<file path="src/rtl/keypad_pkg.sv">
// Shared types and constants for the 4x4 keypad scan controller.
package keypad_pkg;

    localparam int unsigned ROW_W = 2;
    localparam int unsigned COL_W = 2;
    localparam int unsigned ROWS  = 4;

    localparam logic [ROWS-1:0] IDLE_ROWS = 4'hF;

    typedef enum logic [1:0] {
        SCAN,
        PRESS_DB,
        PRESSED,
        REL_DB
    } state_e;

    typedef struct packed {
        logic [ROW_W-1:0] row;
        logic [COL_W-1:0] col;
    } key_code_t;

    // Index of the lowest active-low row; F0 has the highest priority.
    function automatic logic [ROW_W-1:0] lowest_row(input logic [ROWS-1:0] rows);
        logic [ROW_W-1:0] idx;
        idx = '0;
        for (int i = int'(ROWS) - 1; i >= 0; i--) begin
            if (!rows[i]) idx = ROW_W'(i);
        end
        return idx;
    endfunction

endpackage

</file>
<file path="src/rtl/keypad_scan_ctrl_sync_2ff.sv">
// Two-flop synchronizer with a configurable reset value.
module sync_2ff #(
    parameter int unsigned      WIDTH   = 1,
    parameter logic [WIDTH-1:0] RST_VAL = '0
) (
    input  logic             clk,
    input  logic             rst_n,
    input  logic [WIDTH-1:0] d,
    output logic [WIDTH-1:0] q
);

    logic [WIDTH-1:0] meta;

    always_ff @(posedge clk) begin
        if (!rst_n) begin
            meta <= RST_VAL;
            q    <= RST_VAL;
        end else begin
            meta <= d;
            q    <= meta;
        end
    end

endmodule

</file>
<file path="src/rtl/keypad_scan_ctrl.sv">
// 4x4 keypad column scanner with press/release debounce and encoded key events.
// Optional auto-repeat while a key is held: define KEYPAD_REPEAT_EN.
module keypad_scan_ctrl
    import keypad_pkg::*;
#(
    parameter int unsigned SCAN_DIV     = 100_000,
    parameter int unsigned DEBOUNCE_CYC = 1_000_000,
    parameter int unsigned REPEAT_DLY   = 50_000_000,
    parameter int unsigned REPEAT_PER   = 10_000_000
) (
    input  logic                   clk,
    input  logic                   rst_n,
    input  logic [ROWS-1:0]        rows_n,
    output logic [COL_W-1:0]       col_sel,
    output logic [ROW_W+COL_W-1:0] key_code,
    output logic                   key_valid,
    output logic                   key_held
);

    localparam int unsigned MAX_AB = (SCAN_DIV > DEBOUNCE_CYC) ? SCAN_DIV : DEBOUNCE_CYC;
    localparam int unsigned MAX_CD = (REPEAT_DLY > REPEAT_PER) ? REPEAT_DLY : REPEAT_PER;
    localparam int unsigned MAX_P  = (MAX_AB > MAX_CD) ? MAX_AB : MAX_CD;
    localparam int unsigned CNT_W  = $clog2(MAX_P) + 1;

    logic [ROWS-1:0]  rs;
    state_e           state_q, state_d;
    logic [COL_W-1:0] col_q, col_d;
    key_code_t        code_q, code_d;
    logic             valid_q, valid_d;
    logic             held_q, held_d;
    logic [CNT_W-1:0] slot_q, slot_d;
    logic [CNT_W-1:0] db_q, db_d;
    logic [ROWS-1:0]  pat_q, pat_d;
`ifdef KEYPAD_REPEAT_EN
    logic [CNT_W-1:0] hold_q, hold_d;
    logic             rep_q, rep_d;
`endif

    sync_2ff #(
        .WIDTH   (ROWS),
        .RST_VAL (IDLE_ROWS)
    ) u_row_sync (
        .clk   (clk),
        .rst_n (rst_n),
        .d     (rows_n),
        .q     (rs)
    );

    // Next-state and next-output logic.
    always_comb begin
        state_d = state_q;
        col_d   = col_q;
        code_d  = code_q;
        valid_d = 1'b0;
        held_d  = held_q;
        slot_d  = slot_q;
        db_d    = db_q;
        pat_d   = pat_q;
`ifdef KEYPAD_REPEAT_EN
        hold_d  = hold_q;
        rep_d   = rep_q;
`endif
        unique case (state_q)
            SCAN: begin
                if (slot_q == CNT_W'(SCAN_DIV - 1)) begin
                    slot_d = '0;
                    if (rs != IDLE_ROWS) begin
                        pat_d   = rs;
                        db_d    = '0;
                        state_d = PRESS_DB;
                    end else begin
                        col_d = col_q + COL_W'(1);
                    end
                end else begin
                    slot_d = slot_q + CNT_W'(1);
                end
            end
            PRESS_DB: begin
                if (rs != pat_q) begin
                    state_d = SCAN;
                    slot_d  = '0;
                    col_d   = col_q + COL_W'(1);
                end else if (db_q == CNT_W'(DEBOUNCE_CYC - 1)) begin
                    state_d    = PRESSED;
                    valid_d    = 1'b1;
                    held_d     = 1'b1;
                    code_d.row = lowest_row(rs);
                    code_d.col = col_q;
`ifdef KEYPAD_REPEAT_EN
                    hold_d     = '0;
                    rep_d      = 1'b0;
`endif
                end else begin
                    db_d = db_q + CNT_W'(1);
                end
            end
            PRESSED: begin
`ifdef KEYPAD_REPEAT_EN
                // First repeat after REPEAT_DLY cycles, then one every REPEAT_PER.
                if (hold_q == (rep_q ? CNT_W'(REPEAT_PER - 1) : CNT_W'(REPEAT_DLY - 1))) begin
                    valid_d = 1'b1;
                    hold_d  = '0;
                    rep_d   = 1'b1;
                end else begin
                    hold_d = hold_q + CNT_W'(1);
                end
`endif
                if (rs == IDLE_ROWS) begin
                    db_d    = '0;
                    state_d = REL_DB;
                end
            end
            REL_DB: begin
                if (rs != IDLE_ROWS) begin
                    state_d = PRESSED;
                end else if (db_q == CNT_W'(DEBOUNCE_CYC - 1)) begin
                    held_d  = 1'b0;
                    col_d   = col_q + COL_W'(1);
                    slot_d  = '0;
                    state_d = SCAN;
                end else begin
                    db_d = db_q + CNT_W'(1);
                end
            end
        endcase
    end

    always_ff @(posedge clk) begin
        if (!rst_n) begin
            state_q <= SCAN;
            col_q   <= '0;
            code_q  <= '0;
            valid_q <= 1'b0;
            held_q  <= 1'b0;
            slot_q  <= '0;
            db_q    <= '0;
            pat_q   <= IDLE_ROWS;
`ifdef KEYPAD_REPEAT_EN
            hold_q  <= '0;
            rep_q   <= 1'b0;
`endif
        end else begin
            state_q <= state_d;
            col_q   <= col_d;
            code_q  <= code_d;
            valid_q <= valid_d;
            held_q  <= held_d;
            slot_q  <= slot_d;
            db_q    <= db_d;
            pat_q   <= pat_d;
`ifdef KEYPAD_REPEAT_EN
            hold_q  <= hold_d;
            rep_q   <= rep_d;
`endif
        end
    end

    assign col_sel   = col_q;
    assign key_code  = code_q;
    assign key_valid = valid_q;
    assign key_held  = held_q;

endmodule

</file>
<file path="config.mk">
export PLATFORM = ihp-sg13g2
export DESIGN_NAME = keypad_scan_ctrl
export DESIGN_NICKNAME = d
export VERILOG_FILES = /design/src/rtl/keypad_pkg.sv /design/src/rtl/keypad_scan_ctrl_sync_2ff.sv /design/src/rtl/keypad_scan_ctrl.sv
export SDC_FILE = /design/constraint.sdc
export NUM_CORES = 1
export LEC_CHECK = 0
export BUFFER_PORTS_ARGS = -buffer_cell sg13g2_buf_2
export CAP_MARGIN = 20
export CORE_ASPECT_RATIO = 0.75
export CORE_MARGIN = 30
export CORE_UTILIZATION = 40
export DETAILED_ROUTE_END_ITERATION = 6
export GPL_TIMING_DRIVEN = 0
export PLACE_DENSITY_LB_ADDON = 0.3
export SYNTH_ARGS = -nofsm -noshare
export SYNTH_HDL_FRONTEND = slang
export SYNTH_HIERARCHICAL = 1
export SYNTH_SLANG_ARGS = --single-unit
</file>
<file path="constraint.sdc">
create_clock -name clk -period 2.2 [get_ports clk]
set_input_delay 0.44 -clock clk [delete_from_list [all_inputs] [get_ports clk]]
set_output_delay 0.44 -clock clk [all_outputs]
set_load 0.03 [all_outputs]
</file>
==> qor.yml, run 1 <==
status:
  outcome: "finished, violations left"
  violations: "fanout limit"
clocking:
  clk_pin_slew_worst_paths_ns: 0.03
  cts_sinks: 76
  htreeDepth: 4
  cts_tree: "done"
  ctsHoldBuffers: 0
  ctsRootBufferMaster: "buf_8"
  clock_path_buffers: 2
  worstSkewPairLatency_ns: 0.30
  cts_made_buffers: 17
power_and_ir_drop:
  fin_total_pwr_mw: 3.47
  p_leak_nw: 585
  irDropWorstVdd_mv: 4.89
  power_density_nw_per_um2: 401
critical_path:
  cp_max_fo: 8
  cp.required_ns: 2.36
  crit_path_end_kind: "register"
  rr_worst_depth: 11
  critPathLaunchType: "register"
  worstPathBufferInverterCount: 4
  slowest_stage: "nor4_1"
  path_delay_family: "simple AND/OR/NAND/NOR gates"
  cp_data_arrival_time_ns: 2.17
  cp_num_cells: 11
  cp_slowest_stage_delay_ns: 0.29
  worstPathCellList: "nor4_1 -> nand4_1 -> nor4_2 -> buf_8 -> a21o_1 -> buf_4 -> buf_8 -> buf_1 -> nand4_1 -> xor2_1 -> nor2_1"
  crit_type: "reg2reg"
timing:
  slew_violations: 0
  clock.fmax_mhz: 497
  whs_ns: 0.263
  relSlewSlack_pct: 86.5
  drv_fanout: 1
  period_share_pct: 91.4
  fin_setup_tns_ns: 0
  finalHoldViolations: 0
  tightestPinTransition_ns: 0.338
  rsz0062_at_grt: "no"
  setup_viol: 0
  skew_ns: 0.00968
  min_period_ns: 2.01
routing:
  drt-total-wl_mm: 11.4
  drc: 0
  vias: 3020
  drt_first_pass_iters: 4
  wl_per_cell_um: 21.2
  drt_iter0_markers: 129
  ant_nets: 0
  vias_per_cell: 5.61
placement:
  place_area_um2: 7830
  place_congestion: 0.489
  place_hpwl_mm: 8.66
  io_buffers: 13
global_route:
  grt_pass1_wl_mm: 19.1
  grt_use_total_pct: 4.35
  antenna_found_initial: 0
  grt_max_degree: 17
  grt-ovfl-total: 0
  grt_pass1_vias: 3210
cells_and_area:
  drive_gt1_share_pct: 7.99
  nets: 542
  antenna_cells: 0
  finalInstanceArea_um2: 8660
  utilization_pct: 49.9
  area_delta_synth_final_pct: 22.5
synth:
  synth_cells: 411
  ys_seq_elements: 76
  yosysWarnings: 4
  ys_seq_area_share_pct: 52.7
  ys_types: 32
  netlist_area_um2: 7070
  avgSynthCellArea_um2: 17.2
floorplanning:
  io-pin-count: 14
  die-width_um: 214
  core_um2: 17400
  start_util_pct: 40.7
  n_tap_cell: 0
  dieArea_um2: 37400
  die_h_um: 175
  rows: 30
worst_hold_path:
  whs_path_depth: 1
  worstHoldPathType: "reg2reg"
run:
  drv_cap: 0
final timing paths:
check                                     to                          start  slack [ns]
setup / recovery     slot_q[15]$_SDFFE_PN0P_          db_q[21]$_SDFFE_PN0P_        0.19
hold / removal    u_row_sync/q[3]$_SDFF_PN1_  u_row_sync/meta[3]$_SDFF_PN1_        0.26
setup reg to reg     slot_q[15]$_SDFFE_PN0P_          db_q[21]$_SDFFE_PN0P_        0.19
hold reg to reg   u_row_sync/q[3]$_SDFF_PN1_  u_row_sync/meta[3]$_SDFF_PN1_        0.26
cell usage in the layout (no fill, tap or decap):
cell / count
a21o_1: 6
a21oi_1: 17
a22oi_1: 1
and2_1: 10
and3_1: 4
and4_1: 7
buf_1: 26
buf_16: 16
buf_2: 15
buf_4: 2
buf_8: 3
dfrbpq_1: 76
inv_1: 14
mux2_1: 3
nand2_1: 25
nand2_2: 1
nand2b_1: 17
nand3_1: 25
nand3b_1: 3
nand4_1: 25
nor2_1: 66
nor2b_1: 4
nor3_1: 15
nor3_2: 3
nor4_1: 8
nor4_2: 3
o21ai_1: 12
or2_1: 4
or3_1: 2
or4_1: 1
tiehi: 76
xnor2_1: 22
xor2_1: 26
cell usage after synthesis, drive strengths merged:
cell type	number	area (um2)
a21o	6	76.2
a21oi	17	154
a22oi	1	10.8
and2	10	90.7
and3	4	50.8
and4	7	102
buf	13	127
dfrbpq	76	3720
inv	10	54.4
mux2	3	54.4
nand2	26	192
nand2b	17	154
nand3	25	227
nand3b	3	38.1
nand4	25	272
nor2	66	479
nor2b	4	36.3
nor3	18	178
nor4	11	152
o21ai	12	109
or2	4	36.3
or3	2	25.4
or4	1	14.5
tiehi	2	14.5
xnor2	22	319
xor2	26	377
where the power goes:
| part | switching (mW) | internal, mW |
|---|---|---|
| Clock | 0.456 | 1.09 |
| Sequential | 0.00618 | 1.86 |
| Combinational | 0.0421 | 0.0177 |
per-stage QoR:
stage | std cells | setup WS [ns]
6_report | 538 | 0.189
5_1_grt | 538 | 0.0290
4_1_cts | 534 | 0.0466
3_5_place_dp | 513 | 0.0185
3_3_place_gp | 498 | 0.203
2_1_floorplan | 485 | 0.592
layout make-up:
class                      count  area (um2)
tie                           76         552
inverter                      10        54.4
clock inverter                 4        21.8
fill                        1005        8710
multi-input combinational    310        3160
buffer                        13         127
sequential                    76        3720
timing repair buffer          32         274
clock buffer                  17         749
state kept, by name (all words and copies together) (netlist names):
register	count
col_sel	2
db_q	27
key_code	4
key_held	1
key_valid	1
pat_q	4
slot_q	27
state_q	2
u_row_sync/meta	4
u_row_sync/q	4
worst reg2reg max path: stages (launching register included):
cell	delay, ns
dfrbpq_1	0.20
nor4_1	0.29
nand4_1	0.21
nor4_2	0.19
buf_8	0.13
a21o_1	0.10
buf_4	0.11
buf_8	0.08
buf_1	0.18
nand4_1	0.18
xor2_1	0.14
nor2_1	0.07
layer usage:
| metal | up-vias | wire length (um) | track usage, % |
|---|---|---|---|
| Metal1 | 1653 | - | - |
| Metal2 | 1335 | 5690 | 9.82 |
| Metal3 | 30 | 5590 | 7.74 |
| Metal4 | 2 | 110 | 0.0232 |
| Metal5 | - | 7 | 0 |
cells by family (layout without fill, tap and decap cells):
| kind of cell | after synthesis | count (layout) | synth area share (%) |
|---|---|---|---|
| other cells | 2 | 76 | 0.205 |
| buf+inv | 23 | 76 | 2.57 |
| xor+xnor | 48 | 48 | 9.86 |
| simple gates | 223 | 223 | 29.0 |
| flops | 76 | 76 | 52.7 |
| compound gates | 36 | 36 | 4.95 |
| mux | 3 | 3 | 0.770 |
what timing repair did:
action | CTS | global route
endpoints found under the hold margin | 0 | 0
setup buffers | 0 | 4
resized for setup | 0 | 1
pin swaps | 1 | 2
setup endpoints to repair | 1 | 6
No activity file was read; power rests on OpenSTA's default activity.
==> run 2: changes to the inputs <==
Settings changed: SYNTH_HIERARCHICAL 1 to default.
==> run 2 against run 1 <==
  * The flow still finishes with violations (fanout limit)
  * Combinational power increased by 41%
  * Non-clock buffer count up 31
  * Worst hold slack better by 0.0042 ns
  * Critical path depth grew 2
==> qor.yml, run 2 <==
cells_and_area:
  fillers: 1168
  nets: 661
  antenna_cells: 0
  area_delta_synth_final_pct: 20.0
  drive_gt1_share_pct: 9.44
  finalInstanceArea_um2: 9740
  final_cell_mix: "dfrbpq_1 (76), tiehi (76), nand2_1 (50), nor2_1 (49), o21ai_1 (41)"
  seq_area_um2: 3720
  multi_input_area_um2: 3870
  reg.largest.list: "db_q (27), slot_q (27)"
  layout.cells.non_filler: 657
timing:
  clock.fmax_mhz: 497
  slew_violations: 0
  period_share_pct: 91.5
  tightestPinTransition_ns: 0.406
  fin_setup_tns_ns: 0
  setup_viol: 0
  min_period_ns: 2.01
  rsz0062_at_grt: "no"
  skew_ns: 0.0125
  drv_fanout: 1
  finalHoldViolations: 0
  relSlewSlack_pct: 83.8
synth:
  synth_comb_area_leader: "simple AND/OR/NAND/NOR gates"
  synth_top_area_share_pct: 45.9
  netlist_area_um2: 8110
  yosys.area_share.xor_xnor_pct: 1.61
  avgSynthCellArea_um2: 15.4
  synth_cells: 526
  ys_types: 32
  ys_seq_elements: 76
  yosysMostFrequentCell: "dfrbpq_1"
  synth_top_area_cell: "dfrbpq_1"
  synth_common_cells: "dfrbpq_1 (76), nand2_1 (50), nor2_1 (49)"
  synthMuxAreaShare_pct: 3.58
  synth_compound_area_share_pct: 10.8
  synth-main-ff-cell: "dfrbpq_1"
  yosys.area_share.simple_pct: 31.4
  ys_seq_area_share_pct: 45.9
  synthTopCellsByArea: "dfrbpq_1 (46%), o21ai_1 (4.6%), nand2_1 (4.5%), nor2_1 (4.4%), a21oi_1 (4.1%)"
  yosysWarnings: 1
routing:
  vias: 3955
  drt-total-wl_mm: 15.3
  drt_iter0_markers: 158
  vias_per_cell: 6.02
  drt_first_pass_iters: 5
  wl_per_cell_um: 23.3
  drc: 0
  ant_nets: 0
floorplanning:
  n_tap_cell: 0
  die-width_um: 224
  core_um2: 19900
  rows: 32
  start_util_pct: 40.9
  io-pin-count: 14
  dieArea_um2: 41100
  die_h_um: 183
placement:
  place_inst: 635
  place_congestion: 0.488
  place_hpwl_mm: 11.8
  io_buffers: 13
  place_area_um2: 8930
critical_path:
  critPathLaunchType: "register"
  cp.required_ns: 2.37
  r2r-end: "db_q[11]$_SDFFE_PN0P_"
  cp_max_fo: 8
  crit_path_end_kind: "register"
  crit_type: "reg2reg"
  cp_data_arrival_time_ns: 2.18
  worstPathCellList: "nand4_1 -> buf_2 -> nor4_2 -> nand4_1 -> buf_2 -> buf_2 -> nand2b_1 -> buf_2 -> buf_2 -> buf_2 -> buf_2 -> buf_2 -> a21oi_1"
  rr_startpoint: "slot_q[7]$_SDFFE_PN0P_"
  rr_worst_depth: 13
  reg2reg_setup_slack_ns: 0.19
  slowest_stage: "dfrbpq_1"
  critPathMostFrequentCell: "buf_2"
  cp_slowest_stage_delay_ns: 0.25
worst_hold_path:
  hp-start: "u_row_sync.meta[1]$_SDFF_PN1_"
  hold_path_end: "u_row_sync.q[1]$_SDFF_PN1_"
  worstHoldPathType: "reg2reg"
  whs_path_depth: 1
clocking:
  clk_pin_slew_worst_paths_ns: 0.03
  clock_path_buffers: 2
  htreeDepth: 4
  cts_made_buffers: 17
  cts_sinks: 76
  worstSkewPairLatency_ns: 0.30
  ctsRootBufferMaster: "buf_8"
  cts_tree: "done"
run:
  drv_cap: 0
global_route:
  grt-ovfl-total: 0
  grt_use_total_pct: 5.10
  antenna_found_initial: 0
  grt_pass1_vias: 4013
  grt_max_degree: 17
  grt_pass1_wl_mm: 24.7
power_and_ir_drop:
  p_leak_nw: 681
  irDropWorstVdd_mv: 6.82
  power_density_nw_per_um2: 361
status:
  outcome: "finished, violations left"
  violations: "fanout limit"
-- run 2: final cells by class --
type / count / area share (%)
Multi-Input combinational cell: 386 / 39.7
Buffer: 41 / 4.27
Tie cell: 76 / 5.66
Clock buffer: 17 / 7.70
Timing Repair Buffer: 35 / 2.96
Clock inverter: 4 / 0.224
Inverter: 22 / 1.23
Sequential cell: 76 / 38.2
-- run 2: worst max path at each step --
stage / from / to
6_report: slot_q[7]$_SDFFE_PN0P_ / db_q[11]$_SDFFE_PN0P_
2_1_floorplan: db_q[0]$_SDFFE_PN0P_ / slot_q[26]$_SDFFE_PN0P_
3_3_place_gp: slot_q[7]$_SDFFE_PN0P_ / db_q[25]$_SDFFE_PN0P_
3_5_place_dp: slot_q[7]$_SDFFE_PN0P_ / db_q[12]$_SDFFE_PN0P_
5_1_grt: slot_q[7]$_SDFFE_PN0P_ / db_q[11]$_SDFFE_PN0P_
4_1_cts: slot_q[7]$_SDFFE_PN0P_ / db_q[0]$_SDFFE_PN0P_
-- run 2: critical path: cells and delay by family, from the launching register on --
kind | cells | cell delay (ns)
buffers and inverters | 8 | 1.00
and+or+nand+nor | 4 | 0.57
DFF | 1 | 0.25
AOI/OAI and AO/OA | 1 | 0.05
-- run 2: cell families (layout without fill, tap and decap cells) --
logic type,after synthesis,after routing
AO/OA/AOI/OAI,91,91
XOR/XNOR,9,9
buffers and inverters,63,119
flip-flops,76,76
multiplexers,16,16
other,1,76
AND/OR/NAND/NOR,270,270
-- run 2: per-layer routing --
metal | GRT usage [%] | vias to the layer above | routed length (um)
Metal4 | 0.0952 | 0 | 451
Metal2 | 11.7 | 1782 | 7400
Metal3 | 8.90 | 89 | 7480
Metal1 | - | 2084 | -
Metal5 | 0 | - | 0
-- run 2: repair_timing --
action | CTS | global route
pin swaps | 1 | 0
endpoints found under the setup margin | 8 | 10
hold buffers | 0 | 0
resized for setup | 2 | 5
setup buffers | 1 | 0
-- run 2: through the flow --
stage | power [mW] | util [%] | setup WS, ns | hold WS (ns)
floorplan | 1.94 | - | 0.668 | 0.253
global placement | 1.96 | 44.2 | 0.363 | 0.254
detailed placement | 1.96 | 45.0 | -0.101 | 0.262
CTS | 3.54 | 49.0 | 0.0129 | 0.267
global route | 3.61 | 49.0 | 0.0105 | 0.270
finish | 3.51 | 49.0 | 0.187 | 0.267
-- run 2: report_power, final --
group | switching (mW) | total [mW] | internal (mW)
clock network | 0.469 | 1.56 | 1.09
logic | 0.0565 | 0.0843 | 0.0277
registers | 0.00640 | 1.87 | 1.86
